[src/rtl/spi_reg_ctrl_if.sv]
// rtl/spi_reg_ctrl_if.sv - byte-link and register-bus bundle for spi_reg_ctrl
//
// Purpose: groups the SPI byte-core handshake and the register bus into one interface.
//   slave  : the controller side (spi_reg_ctrl)
//   master : the byte core plus register file side
// Signals:
//   frameActive  SS asserted, synchronized to sysClk
//   rxStrobe     one-cycle pulse, rxByte valid
//   rxByte[7:0]  received MOSI byte
//   txByte[7:0]  next MISO byte for the byte core
//   regAddr[6:0] register address
//   regWrData    write data
//   regWr/regRd  one-cycle write/read pulses
//   regRdData    read data, valid RD_LAT cycles after regRd
//   busy         controller not idle
//   cmdErr       sticky out-of-range command flag
interface spi_reg_ctrl_if;
   logic       frameActive;
   logic       rxStrobe;
   logic [7:0] rxByte;
   logic [7:0] txByte;
   logic [6:0] regAddr;
   logic [7:0] regWrData;
   logic       regWr;
   logic       regRd;
   logic [7:0] regRdData;
   logic       busy;
   logic       cmdErr;

   modport slave (
      input  frameActive, rxStrobe, rxByte, regRdData,
      output txByte, regAddr, regWrData, regWr, regRd, busy, cmdErr
   );

   modport master (
      output frameActive, rxStrobe, rxByte, regRdData,
      input  txByte, regAddr, regWrData, regWr, regRd, busy, cmdErr
   );
endinterface

[src/rtl/spi_reg_ctrl.sv]
// rtl/spi_reg_ctrl.sv - SPI frame parser driving a simple register bus
//
// Purpose: each SS frame is a command byte (bit7 = read, bits[6:0] = start address)
//   followed by data bytes. Writes echo the data on MISO; reads prefetch the next
//   register so its value is ready before the following byte is shifted. Addresses
//   auto-increment and wrap at NUM_REGS-1. Out-of-range commands set a sticky error
//   and the rest of the frame returns ERR_BYTE.
// Ports:
//   sysClk    system clock
//   usrReset  synchronous reset, active-low
//   bus       spi_reg_ctrl_if.slave (byte link + register bus)
module spi_reg_ctrl #(
   parameter int         NUM_REGS  = 16,
   parameter int         RD_LAT    = 1,
   parameter logic [7:0] IDLE_BYTE = 8'h55,
   parameter logic [7:0] ERR_BYTE  = 8'hEE
) (
   input  logic           sysClk,
   input  logic           usrReset,
   spi_reg_ctrl_if.slave  bus
);

   localparam logic [7:0] NUM_REGS_W = 8'(NUM_REGS);
   localparam logic [6:0] LAST_ADDR  = 7'(NUM_REGS - 1);
   localparam logic [2:0] RD_LAT_W   = 3'(RD_LAT);

   typedef enum logic [2:0] {
      IDLE,
      CMD,
      WRITE,
      RFETCH,
      READ,
      DISCARD
   } state_t;

   state_t     state_q,       state_d;
   logic [7:0] tx_byte_q,     tx_byte_d;
   logic [6:0] reg_addr_q,    reg_addr_d;
   logic [7:0] reg_wr_data_q, reg_wr_data_d;
   logic       reg_wr_q,      reg_wr_d;
   logic       reg_rd_q,      reg_rd_d;
   logic       busy_q,        busy_d;
   logic       cmd_err_q,     cmd_err_d;
   logic       rd_wait_q,     rd_wait_d;
   logic [2:0] rd_cnt_q,      rd_cnt_d;
   logic       rd_done;
   logic       cmd_bad;

   function automatic logic [6:0] next_addr(input logic [6:0] a);
      return (a == LAST_ADDR) ? 7'd0 : a + 7'd1;
   endfunction

   // rd_cnt counts cycles since the regRd pulse; data is on the bus when it reaches RD_LAT.
   assign rd_done = rd_wait_q && !reg_rd_q && (rd_cnt_q == RD_LAT_W);
   assign cmd_bad = ({1'b0, bus.rxByte[6:0]} >= NUM_REGS_W);

   always_comb begin
      state_d       = state_q;
      tx_byte_d     = tx_byte_q;
      reg_addr_d    = reg_addr_q;
      reg_wr_data_d = reg_wr_data_q;
      reg_wr_d      = 1'b0;
      reg_rd_d      = 1'b0;
      cmd_err_d     = cmd_err_q;
      rd_wait_d     = rd_wait_q;
      rd_cnt_d      = rd_cnt_q;

      // The write pulse uses the current address; step it the cycle after.
      if (reg_wr_q) begin
         reg_addr_d = next_addr(reg_addr_q);
      end

      if (reg_rd_q) begin
         rd_wait_d = 1'b1;
         rd_cnt_d  = 3'd1;
      end else if (rd_wait_q && (rd_cnt_q != RD_LAT_W)) begin
         rd_cnt_d = rd_cnt_q + 3'd1;
      end
      if (rd_done) begin
         rd_wait_d = 1'b0;
      end

      case (state_q)
         IDLE: begin
            tx_byte_d = IDLE_BYTE;
            if (bus.frameActive) begin
               state_d = CMD;
            end
         end
         CMD: begin
            if (bus.rxStrobe) begin
               if (cmd_bad) begin
                  cmd_err_d = 1'b1;
                  tx_byte_d = ERR_BYTE;
                  state_d   = DISCARD;
               end else if (!bus.rxByte[7]) begin
                  reg_addr_d = bus.rxByte[6:0];
                  state_d    = WRITE;
               end else begin
                  reg_addr_d = bus.rxByte[6:0];
                  // A read whose frame is already closing would be dropped anyway.
                  reg_rd_d   = bus.frameActive;
                  state_d    = RFETCH;
               end
            end
         end
         WRITE: begin
            if (bus.rxStrobe) begin
               reg_wr_d      = 1'b1;
               reg_wr_data_d = bus.rxByte;
               tx_byte_d     = bus.rxByte;
            end
         end
         RFETCH: begin
            // Strobes here are a protocol violation and are ignored.
            if (rd_done) begin
               tx_byte_d  = bus.regRdData;
               reg_addr_d = next_addr(reg_addr_q);
               state_d    = READ;
            end
         end
         READ: begin
            if (bus.rxStrobe) begin
               reg_rd_d = bus.frameActive;
               state_d  = RFETCH;
            end
         end
         DISCARD: begin
            tx_byte_d = ERR_BYTE;
         end
         default: begin
            state_d = IDLE;
         end
      endcase

      // Frame end wins over everything except a write already accepted above.
      if ((state_q != IDLE) && !bus.frameActive) begin
         state_d   = IDLE;
         tx_byte_d = IDLE_BYTE;
         rd_wait_d = 1'b0;
      end

      busy_d = (state_d != IDLE);
   end

   always_ff @(posedge sysClk) begin
      if (!usrReset) begin
         state_q       <= IDLE;
         tx_byte_q     <= IDLE_BYTE;
         reg_addr_q    <= 7'd0;
         reg_wr_data_q <= 8'd0;
         reg_wr_q      <= 1'b0;
         reg_rd_q      <= 1'b0;
         busy_q        <= 1'b0;
         cmd_err_q     <= 1'b0;
         rd_wait_q     <= 1'b0;
         rd_cnt_q      <= 3'd0;
      end else begin
         state_q       <= state_d;
         tx_byte_q     <= tx_byte_d;
         reg_addr_q    <= reg_addr_d;
         reg_wr_data_q <= reg_wr_data_d;
         reg_wr_q      <= reg_wr_d;
         reg_rd_q      <= reg_rd_d;
         busy_q        <= busy_d;
         cmd_err_q     <= cmd_err_d;
         rd_wait_q     <= rd_wait_d;
         rd_cnt_q      <= rd_cnt_d;
      end
   end

   assign bus.txByte    = tx_byte_q;
   assign bus.regAddr   = reg_addr_q;
   assign bus.regWrData = reg_wr_data_q;
   assign bus.regWr     = reg_wr_q;
   assign bus.regRd     = reg_rd_q;
   assign bus.busy      = busy_q;
   assign bus.cmdErr    = cmd_err_q;

endmodule
[src/flat_wrapper.sv]
// flat-port wrapper written by rule: the top's interface ports become plain ports
module spi_reg_ctrl_flat 
#(
   parameter int         NUM_REGS  = 16,
   parameter int         RD_LAT    = 1,
   parameter logic [7:0] IDLE_BYTE = 8'h55,
   parameter logic [7:0] ERR_BYTE  = 8'hEE
)
  (sysClk, usrReset, bus_frameActive, bus_rxStrobe, bus_rxByte, bus_regRdData, bus_txByte, bus_regAddr, bus_regWrData, bus_regWr, bus_regRd, bus_busy, bus_cmdErr);
  spi_reg_ctrl_if bus_i ();
  input  logic sysClk;
  input  logic usrReset;
  input wire logic [$bits(bus_i.frameActive)-1:0] bus_frameActive;
  input wire logic [$bits(bus_i.rxStrobe)-1:0] bus_rxStrobe;
  input wire logic [$bits(bus_i.rxByte)-1:0] bus_rxByte;
  input wire logic [$bits(bus_i.regRdData)-1:0] bus_regRdData;
  output wire logic [$bits(bus_i.txByte)-1:0] bus_txByte;
  output wire logic [$bits(bus_i.regAddr)-1:0] bus_regAddr;
  output wire logic [$bits(bus_i.regWrData)-1:0] bus_regWrData;
  output wire logic [$bits(bus_i.regWr)-1:0] bus_regWr;
  output wire logic [$bits(bus_i.regRd)-1:0] bus_regRd;
  output wire logic [$bits(bus_i.busy)-1:0] bus_busy;
  output wire logic [$bits(bus_i.cmdErr)-1:0] bus_cmdErr;
  assign bus_i.frameActive = bus_frameActive;
  assign bus_i.rxStrobe = bus_rxStrobe;
  assign bus_i.rxByte = bus_rxByte;
  assign bus_i.regRdData = bus_regRdData;
  assign bus_txByte = bus_i.txByte;
  assign bus_regAddr = bus_i.regAddr;
  assign bus_regWrData = bus_i.regWrData;
  assign bus_regWr = bus_i.regWr;
  assign bus_regRd = bus_i.regRd;
  assign bus_busy = bus_i.busy;
  assign bus_cmdErr = bus_i.cmdErr;
  spi_reg_ctrl #(.NUM_REGS(NUM_REGS), .RD_LAT(RD_LAT), .IDLE_BYTE(IDLE_BYTE), .ERR_BYTE(ERR_BYTE)) u_core (.sysClk(sysClk), .usrReset(usrReset), .bus(bus_i));
endmodule
[config.mk]
export PLATFORM = asap7
export DESIGN_NAME = spi_reg_ctrl_flat
export DESIGN_NICKNAME = d
export VERILOG_FILES = /design/src/rtl/spi_reg_ctrl_if.sv /design/src/rtl/spi_reg_ctrl.sv /design/src/flat_wrapper.sv
export SDC_FILE = /design/constraint.sdc
export NUM_CORES = 1
export LEC_CHECK = 0
export BUFFER_PORTS_ARGS = -buffer_cell BUFx2_ASAP7_75t_R
export CAP_MARGIN = 20
export CORE_MARGIN = 1
export CORE_UTILIZATION = 55
export CORNER = TC
export CTS_BUF_LIST = BUFx2_ASAP7_75t_R BUFx4_ASAP7_75t_R BUFx8_ASAP7_75t_R
export DETAILED_ROUTE_END_ITERATION = 10
export GPL_ROUTABILITY_DRIVEN = 0
export PLACE_DENSITY = 0.93
export SLEW_MARGIN = 0
export SYNTH_ARGS = -nofsm -noshare
export SYNTH_HDL_FRONTEND = slang
export SYNTH_SLANG_ARGS = --single-unit
[constraint.sdc]
# times in ps, capacitances in fF
create_clock -name sysClk -period 282 [get_ports sysClk]
set_input_delay 28.2 -clock sysClk [delete_from_list [all_inputs] [get_ports sysClk]]
set_output_delay 28.2 -clock sysClk [all_outputs]
set_load 2 [all_outputs]
==> results of run 1 <==
## registers in the layout, summed over array words and instances (netlist names)
register,count
u_core.bus.regWr,1
u_core.bus.regAddr,7
u_core.rd_cnt_q,3
u_core.bus.regWrData,8
u_core.bus.regRd,1
u_core.bus.busy,1
u_core.bus.cmdErr,1
u_core.state_q,3
u_core.bus.txByte,8
u_core.rd_wait_q,1
## kinds of logic after synthesis
logic type / Yosys count
flops: 34
compound gates: 78
simple gates: 57
xor+xnor: 2
buf+inv: 45
## where the power goes
part           total, mW  leakage (nW)  switching, mW  internal, mW
combinational     0.0761          23.1         0.0405        0.0355
clock             0.0819         0.699         0.0477        0.0341
sequential         0.159          7.48        0.00465         0.154
total              0.317          31.3         0.0929         0.224
## synthesized netlist by cell type, drive strengths merged (5+ instances only)
library cell / instances / area share
INV: 34 / 0.055
DFFHQN: 34 / 0.37
AND2: 7 / 0.023
AO21: 15 / 0.049
OA211: 13 / 0.056
AND3: 12 / 0.039
OAI21: 6 / 0.026
NAND2: 5 / 0.016
AOI21: 7 / 0.030
BUF: 11 / 0.032
OR3: 9 / 0.029
OR4: 8 / 0.030
OA21: 20 / 0.076
## what timing repair did
item                      in CTS  in global routing
hold endpoints to repair       0                  1
hold buffers                   0                  1
setup buffers                  0                  0
## layout make-up
class / count / area (µm²) / area share
sequential: 34 / 9.914 / 0.3044
inverter: 34 / 1.487 / 0.04566
clock inverter: 1 / 0.05832 / 0.001791
clock buffer: 7 / 0.6124 / 0.01880
timing repair buffer: 57 / 4.301 / 0.1321
multi-input combinational: 137 / 14.74 / 0.4526
tap: 50 / 1.458 / 0.04476
## worst reg2reg max path, delay by kind of cell, from the launching register on
| family | cells | stage delay [ps] |
|---|---|---|
| flops | 1 | 72 |
| compound gates | 2 | 91 |
| simple gates | 3 | 104 |
## how the worst max path moves through the flow
stage	start	to	cells after the start
after floorplan	u_core.state_q[2]	u_core.bus.txByte[0]	6
after global placement	u_core.rd_wait_q	u_core.bus.txByte[2]	5
after detailed placement	u_core.rd_cnt_q[0]	u_core.bus.txByte[4]	5
after CTS	u_core.rd_cnt_q[0]	u_core.bus.txByte[4]	5
after global routing	u_core.rd_cnt_q[0]	u_core.bus.txByte[4]	5
final	u_core.rd_cnt_q[0]	u_core.bus.txByte[4]	5
## metal layers
| metal | GRT usage | vias up | part of all wire |
|---|---|---|---|
| M1 | - | 882 | - |
| M2 | 0.1941 | 1143 | 0.36 |
| M3 | 0.1738 | 153 | 0.46 |
| M4 | 0.04063 | 32 | 0.12 |
| M5 | 0.03980 | 0 | 0.050 |
| M6 | 0 | 0 | 0 |
| M7 | 0 | - | 0 |
## metrics by stage
| stage | power (mW) | setup WS, ps |
|---|---|---|
| final | 0.3167 | 12.51 |
| after floorplan | 0.2202 | 16.61 |
| after detailed placement | 0.2408 | 18.73 |
| after global placement | 0.2399 | 24.04 |
| after global routing | 0.3249 | 4.188 |
| after CTS | 0.3162 | 11.24 |
==> qor.txt, run 1 <==
Core ar. -> 47.02 µm²
M3 Wirelength -> 260 µm
ordered list of cells on the worst path -> NOR2x1, AND4x1, OA211x2, OA211x2, OR3x1
register area share after synthesis -> 0.3670
r2r worst-path depth -> 5
simple-gate portion of the synthesized area -> 0.1981
count of cell types in the netlist -> 29
most frequent cells in the layout -> BUFx2 (53), INVx1 (34), DFFHQNx1 (34)
RSZ-0062 raised after global routing -> false
WL M4 -> 69 µm
routed wire length -> 562 µm
Hold Vio Cnt, Final -> 0
largest family of logic cells by synthesized area -> compound AO/OA/AOI/OAI gates
cts bufs inserted -> 5
cell area after layout -> 32.57 µm²
share of layout cells above drive strength 1 -> 0.4148
M2 WL -> 204 µm
I/O pin count -> 47
Hold/Removal Path Class -> primary input to flop
Tot GR Track Use -> 0.09128
compound-cell area share of the yosys netlist -> 0.3357
Final Skew -> 4.876 ps
Hold Path Origin -> bus_regRdData[7]
fin crit period -> 269.5 ps
Yosys reg bits -> 34
Die Height -> 9.008 µm
crit path DAT -> 319 ps
mean cell area of the mapped netlist -> 0.1251 µm²
most common cell after layout, fill and taps aside -> BUFx2
Yosys warning count -> 1
max-slew violations -> 0
XOR/XNOR Fraction of Synth Area -> 0.01187
largest net degree at the start of global routing -> 22
Adder-Cell Fraction of Synth Area -> 0
root buffer cell -> BUFx2
first-pass GRT wire length -> 921 µm
total gr overflow -> 0
worst skew pair latency -> 53 ps
ant diodes -> 0
crit share post-route -> 0.9556
crit path capture type -> flop
slowest CP cell -> DFFHQNx1
max_cap viols -> 0
P&R area growth vs syn -> 20.56%
status -> finished clean
Most Frequent Cell on Critical Path -> OA211x2
vias per inst -> 6.906
Synth Net Count -> 236
final core occ -> 0.6927
initial core utilization -> 0.5746
post-cts sizing count -> 0
Worst Hold End -> u_core.bus.txByte[7]
Cell Area, Synth -> 27.02 µm²
Worst Path Buf+Inv -> 0
fillers -> 265
Pre-Repair DR Iteration Count -> 2
CTS H-Tree Depth -> 2
Post-Syn Instances -> 216
placed cell count -> 311
ys flop type -> DFFHQNx1
delay-heaviest family, CP -> simple AND/OR/NAND/NOR gates
setup slack, reg-to-reg -> 13 ps
Peak VDD IR -> 0.001735 V
die area -> 81.14 µm²
CTS tree -> done
Pleak -> 31.28 nW
CP max stage delay -> 72 ps
number of global-route vias before repair -> 2035
FMAX -> 3.711 GHz
DRT iter0 DRCs -> 68
Antenna Nets Post-Route -> 0
Min-Delay Path Depth -> 3
Reg-to-Reg End -> u_core.bus.txByte[4]
Max clock buf depth -> 2
Post-synth ARST share -> 0
setup tns final -> 0 ps
Placed Area -> 31.83 µm²
die span in x -> 9.008 µm
hold_ws -> 1.006 ps
power per cell area -> 9723 mW/mm²
r2r startpoint -> u_core.rd_cnt_q[0]
worst slew pin tran -> 74.07 ps
Non-Filler Instances -> 320
Site Rows -> 25
clock-pin slew on the worst setup and hold paths -> 32 ps
DRC viols -> 0
wire length per cell -> 1.756 µm
Finish-stage setup viols -> 0
clock sink total -> 34
Critical Path Source Type -> flop
Slew headroom -> 0.7685
CP required -> 332 ps
Final nets -> 289
DR vias -> 2210
critical path class -> flop to flop
crit path max fanout -> 6
Buffers on Ports -> 46
HPWL Detailed -> 432.5 µm
(Power assumes the default switching activity.)
==> inputs of run 2 (changes only) <==
Settings changed: REMOVE_ABC_BUFFERS set to 1.
==> qor.txt, run 2 (synthesis results as in run 1) <==
status -> finished clean
DRC viols -> 0 (unchanged)
FF/Latch Area -> 9.914 µm² (unchanged)
final core occ -> 0.7054 (+0.01271)
Site Rows -> 25 (unchanged)
most frequent cells in the layout -> BUFx2 (56), INVx1 (34), DFFHQNx1 (34)
most common cell after layout, fill and taps aside -> BUFx2
Final nets -> 295 (+2.1%)
DRT iter0 DRCs -> 79 (+16%)
Pint -> 0.2253 mW (+0.69%)
clock power share -> 0.254 (-0.004)
Final Power -> 0.3171 mW (+0.12%)
initial core utilization -> 0.5746 (unchanged)
setup tns final -> 0 ps (unchanged)
die area -> 81.14 µm² (unchanged)
clock-pin slew on the worst setup and hold paths -> 32 ps (about the same)
hold_ws -> 4.845 ps (+3.840 ps)
P&R area growth vs syn -> 22.77%
fillers -> 259 (-2.3%)
Slew headroom -> 0.7719 (+0.003377)
placed cell count -> 314 (+0.96%)
routed wire length -> 552 µm (-1.8%)
RSZ-0062 raised after global routing -> false
vias per inst -> 6.687 (-3.2%)
first-pass GRT wire length -> 894 µm (-2.9%)
Max clock buf depth -> 2 (unchanged)
Post-CTS Setup Bufs -> 0 (unchanged)
Tot GR Track Use -> 0.08798 (-0.003298)
Pleak -> 32.35 nW (+3.4%)
CP required -> 331 ps (about the same)
Hold Vio Cnt, Final -> 0 (unchanged)
largest net degree at the start of global routing -> 22 (unchanged)
clock sink total -> 34 (unchanged)
die span in x -> 9.008 µm (unchanged)
Antenna Nets Post-Route -> 0 (unchanged)
crit path max fanout -> 13 (+7)
power per cell area -> 9559 mW/mm² (-1.7%)
HPWL Detailed -> 423.1 µm (-2.2%)
number of global-route vias before repair -> 2001 (-1.7%)
Critical Path Source Type -> flop
Buffers on Ports -> 46 (unchanged)
Finish-stage setup viols -> 0 (unchanged)
Logic pwr share -> 0.245 (+0.005)
worst slew pin tran -> 72.99 ps (-1.081 ps)
FMAX -> 3.873 GHz (+4.4%)
Hold/Removal Path Class -> primary input to flop
DR vias -> 2180 (-1.4%)
crit path DAT -> 307 ps (-12 ps)
Sw Pwr -> 0.09175 mW (-1.2%)
CTS tree -> done
Pre-Repair DR Iteration Count -> 3 (+1)
Non-Filler Instances -> 326 (+1.9%)
CTS H-Tree Depth -> 2 (unchanged)
Switching Share -> 0.2893 (-0.004002)
area of the multi-input gates -> 14.74 µm² (unchanged)
critical path class -> flop to flop
max-slew violations -> 0 (unchanged)
worst skew pair latency -> 51 ps (-2 ps)
I/O pin count -> 47 (unchanged)
Core ar. -> 47.02 µm² (unchanged)
Die Height -> 9.008 µm (unchanged)
Peak VDD IR -> 0.002428 V (+40%)
Final Skew -> 4.634 ps (-0.2420 ps)
wire length per cell -> 1.693 µm (-3.6%)
fin crit period -> 258.2 ps (-11.31 ps)
ant diodes -> 0 (unchanged)
sequential power share -> 0.501 (about the same)
cts bufs inserted -> 5 (unchanged)
crit share post-route -> 0.9155 (-0.04012)
total gr overflow -> 0 (unchanged)
share of layout cells above drive strength 1 -> 0.4275 (+0.01272)
post-cts sizing count -> 0 (unchanged)
max_cap viols -> 0 (unchanged)
crit path capture type -> flop
root buffer cell -> BUFx2
[run 2: area by class of cell]
| cell class | instances | share of cell area |
|---|---|---|
| inverters | 34 | 0.04484 |
| flip-flops and latches | 34 | 0.2989 |
| clock buffers | 7 | 0.01846 |
| repair buffers | 63 | 0.1477 |
| clock inverters | 1 | 0.001758 |
| well taps | 50 | 0.04396 |
| multi-input cells | 137 | 0.4444 |
[run 2: worst max-delay path, stage by stage, from the launching register on]
cell,delay [ps]
DFFHQNx1,58
BUFx3,32
OA21x2,22
OA22x2,26
OA211x2,44
OA211x2,42
OR3x1,29
[run 2: stage by stage]
stage	worst slack, ps	instance area [µm²]
finish	23.83	33.17
global route	19.97	33.17
CTS	25.37	32.95
detailed placement	30.14	32.21
global placement	32.47	32.21
floorplan	-18.11	26.14
[run 2: repair_timing]
| item | 4_1_cts | 5_1_grt |
|---|---|---|
| endpoints found under the setup margin | 0 | 0 |
| hold endpoints to repair | 1 | 3 |
| hold buffers | 1 | 3 |
[run 2: worst paths after layout]
path / startpoint / endpoint / slack [ps] / cells after the start
min reg2reg: u_core.bus.txByte[7] / u_core.bus.txByte[7] / 58 / 1
max reg2reg: u_core.state_q[2] / u_core.bus.txByte[4] / 24 / 6
max: u_core.state_q[2] / u_core.bus.txByte[4] / 24 / 6
min: bus_frameActive / u_core.bus.regRd / 5 / 2
[run 2: routing by layer]
metal  wire (µm)  global-route usage  up-vias
M1             -                   -      894
M3           250              0.1625      163
M2           192              0.1947     1095
M5            26             0.03435        0
M4            82             0.04115       28
M7             0                   0        -
M6             0                   0        0
[run 2: power groups by stage]
stage	clock network, mW	registers [mW]	logic, mW
floorplan	0	0.168	0.0474
global placement	0	0.165	0.0757
detailed placement	0	0.165	0.0763
CTS	0.0814	0.159	0.0767
global route	0.0865	0.159	0.0810
finish	0.0806	0.159	0.0776
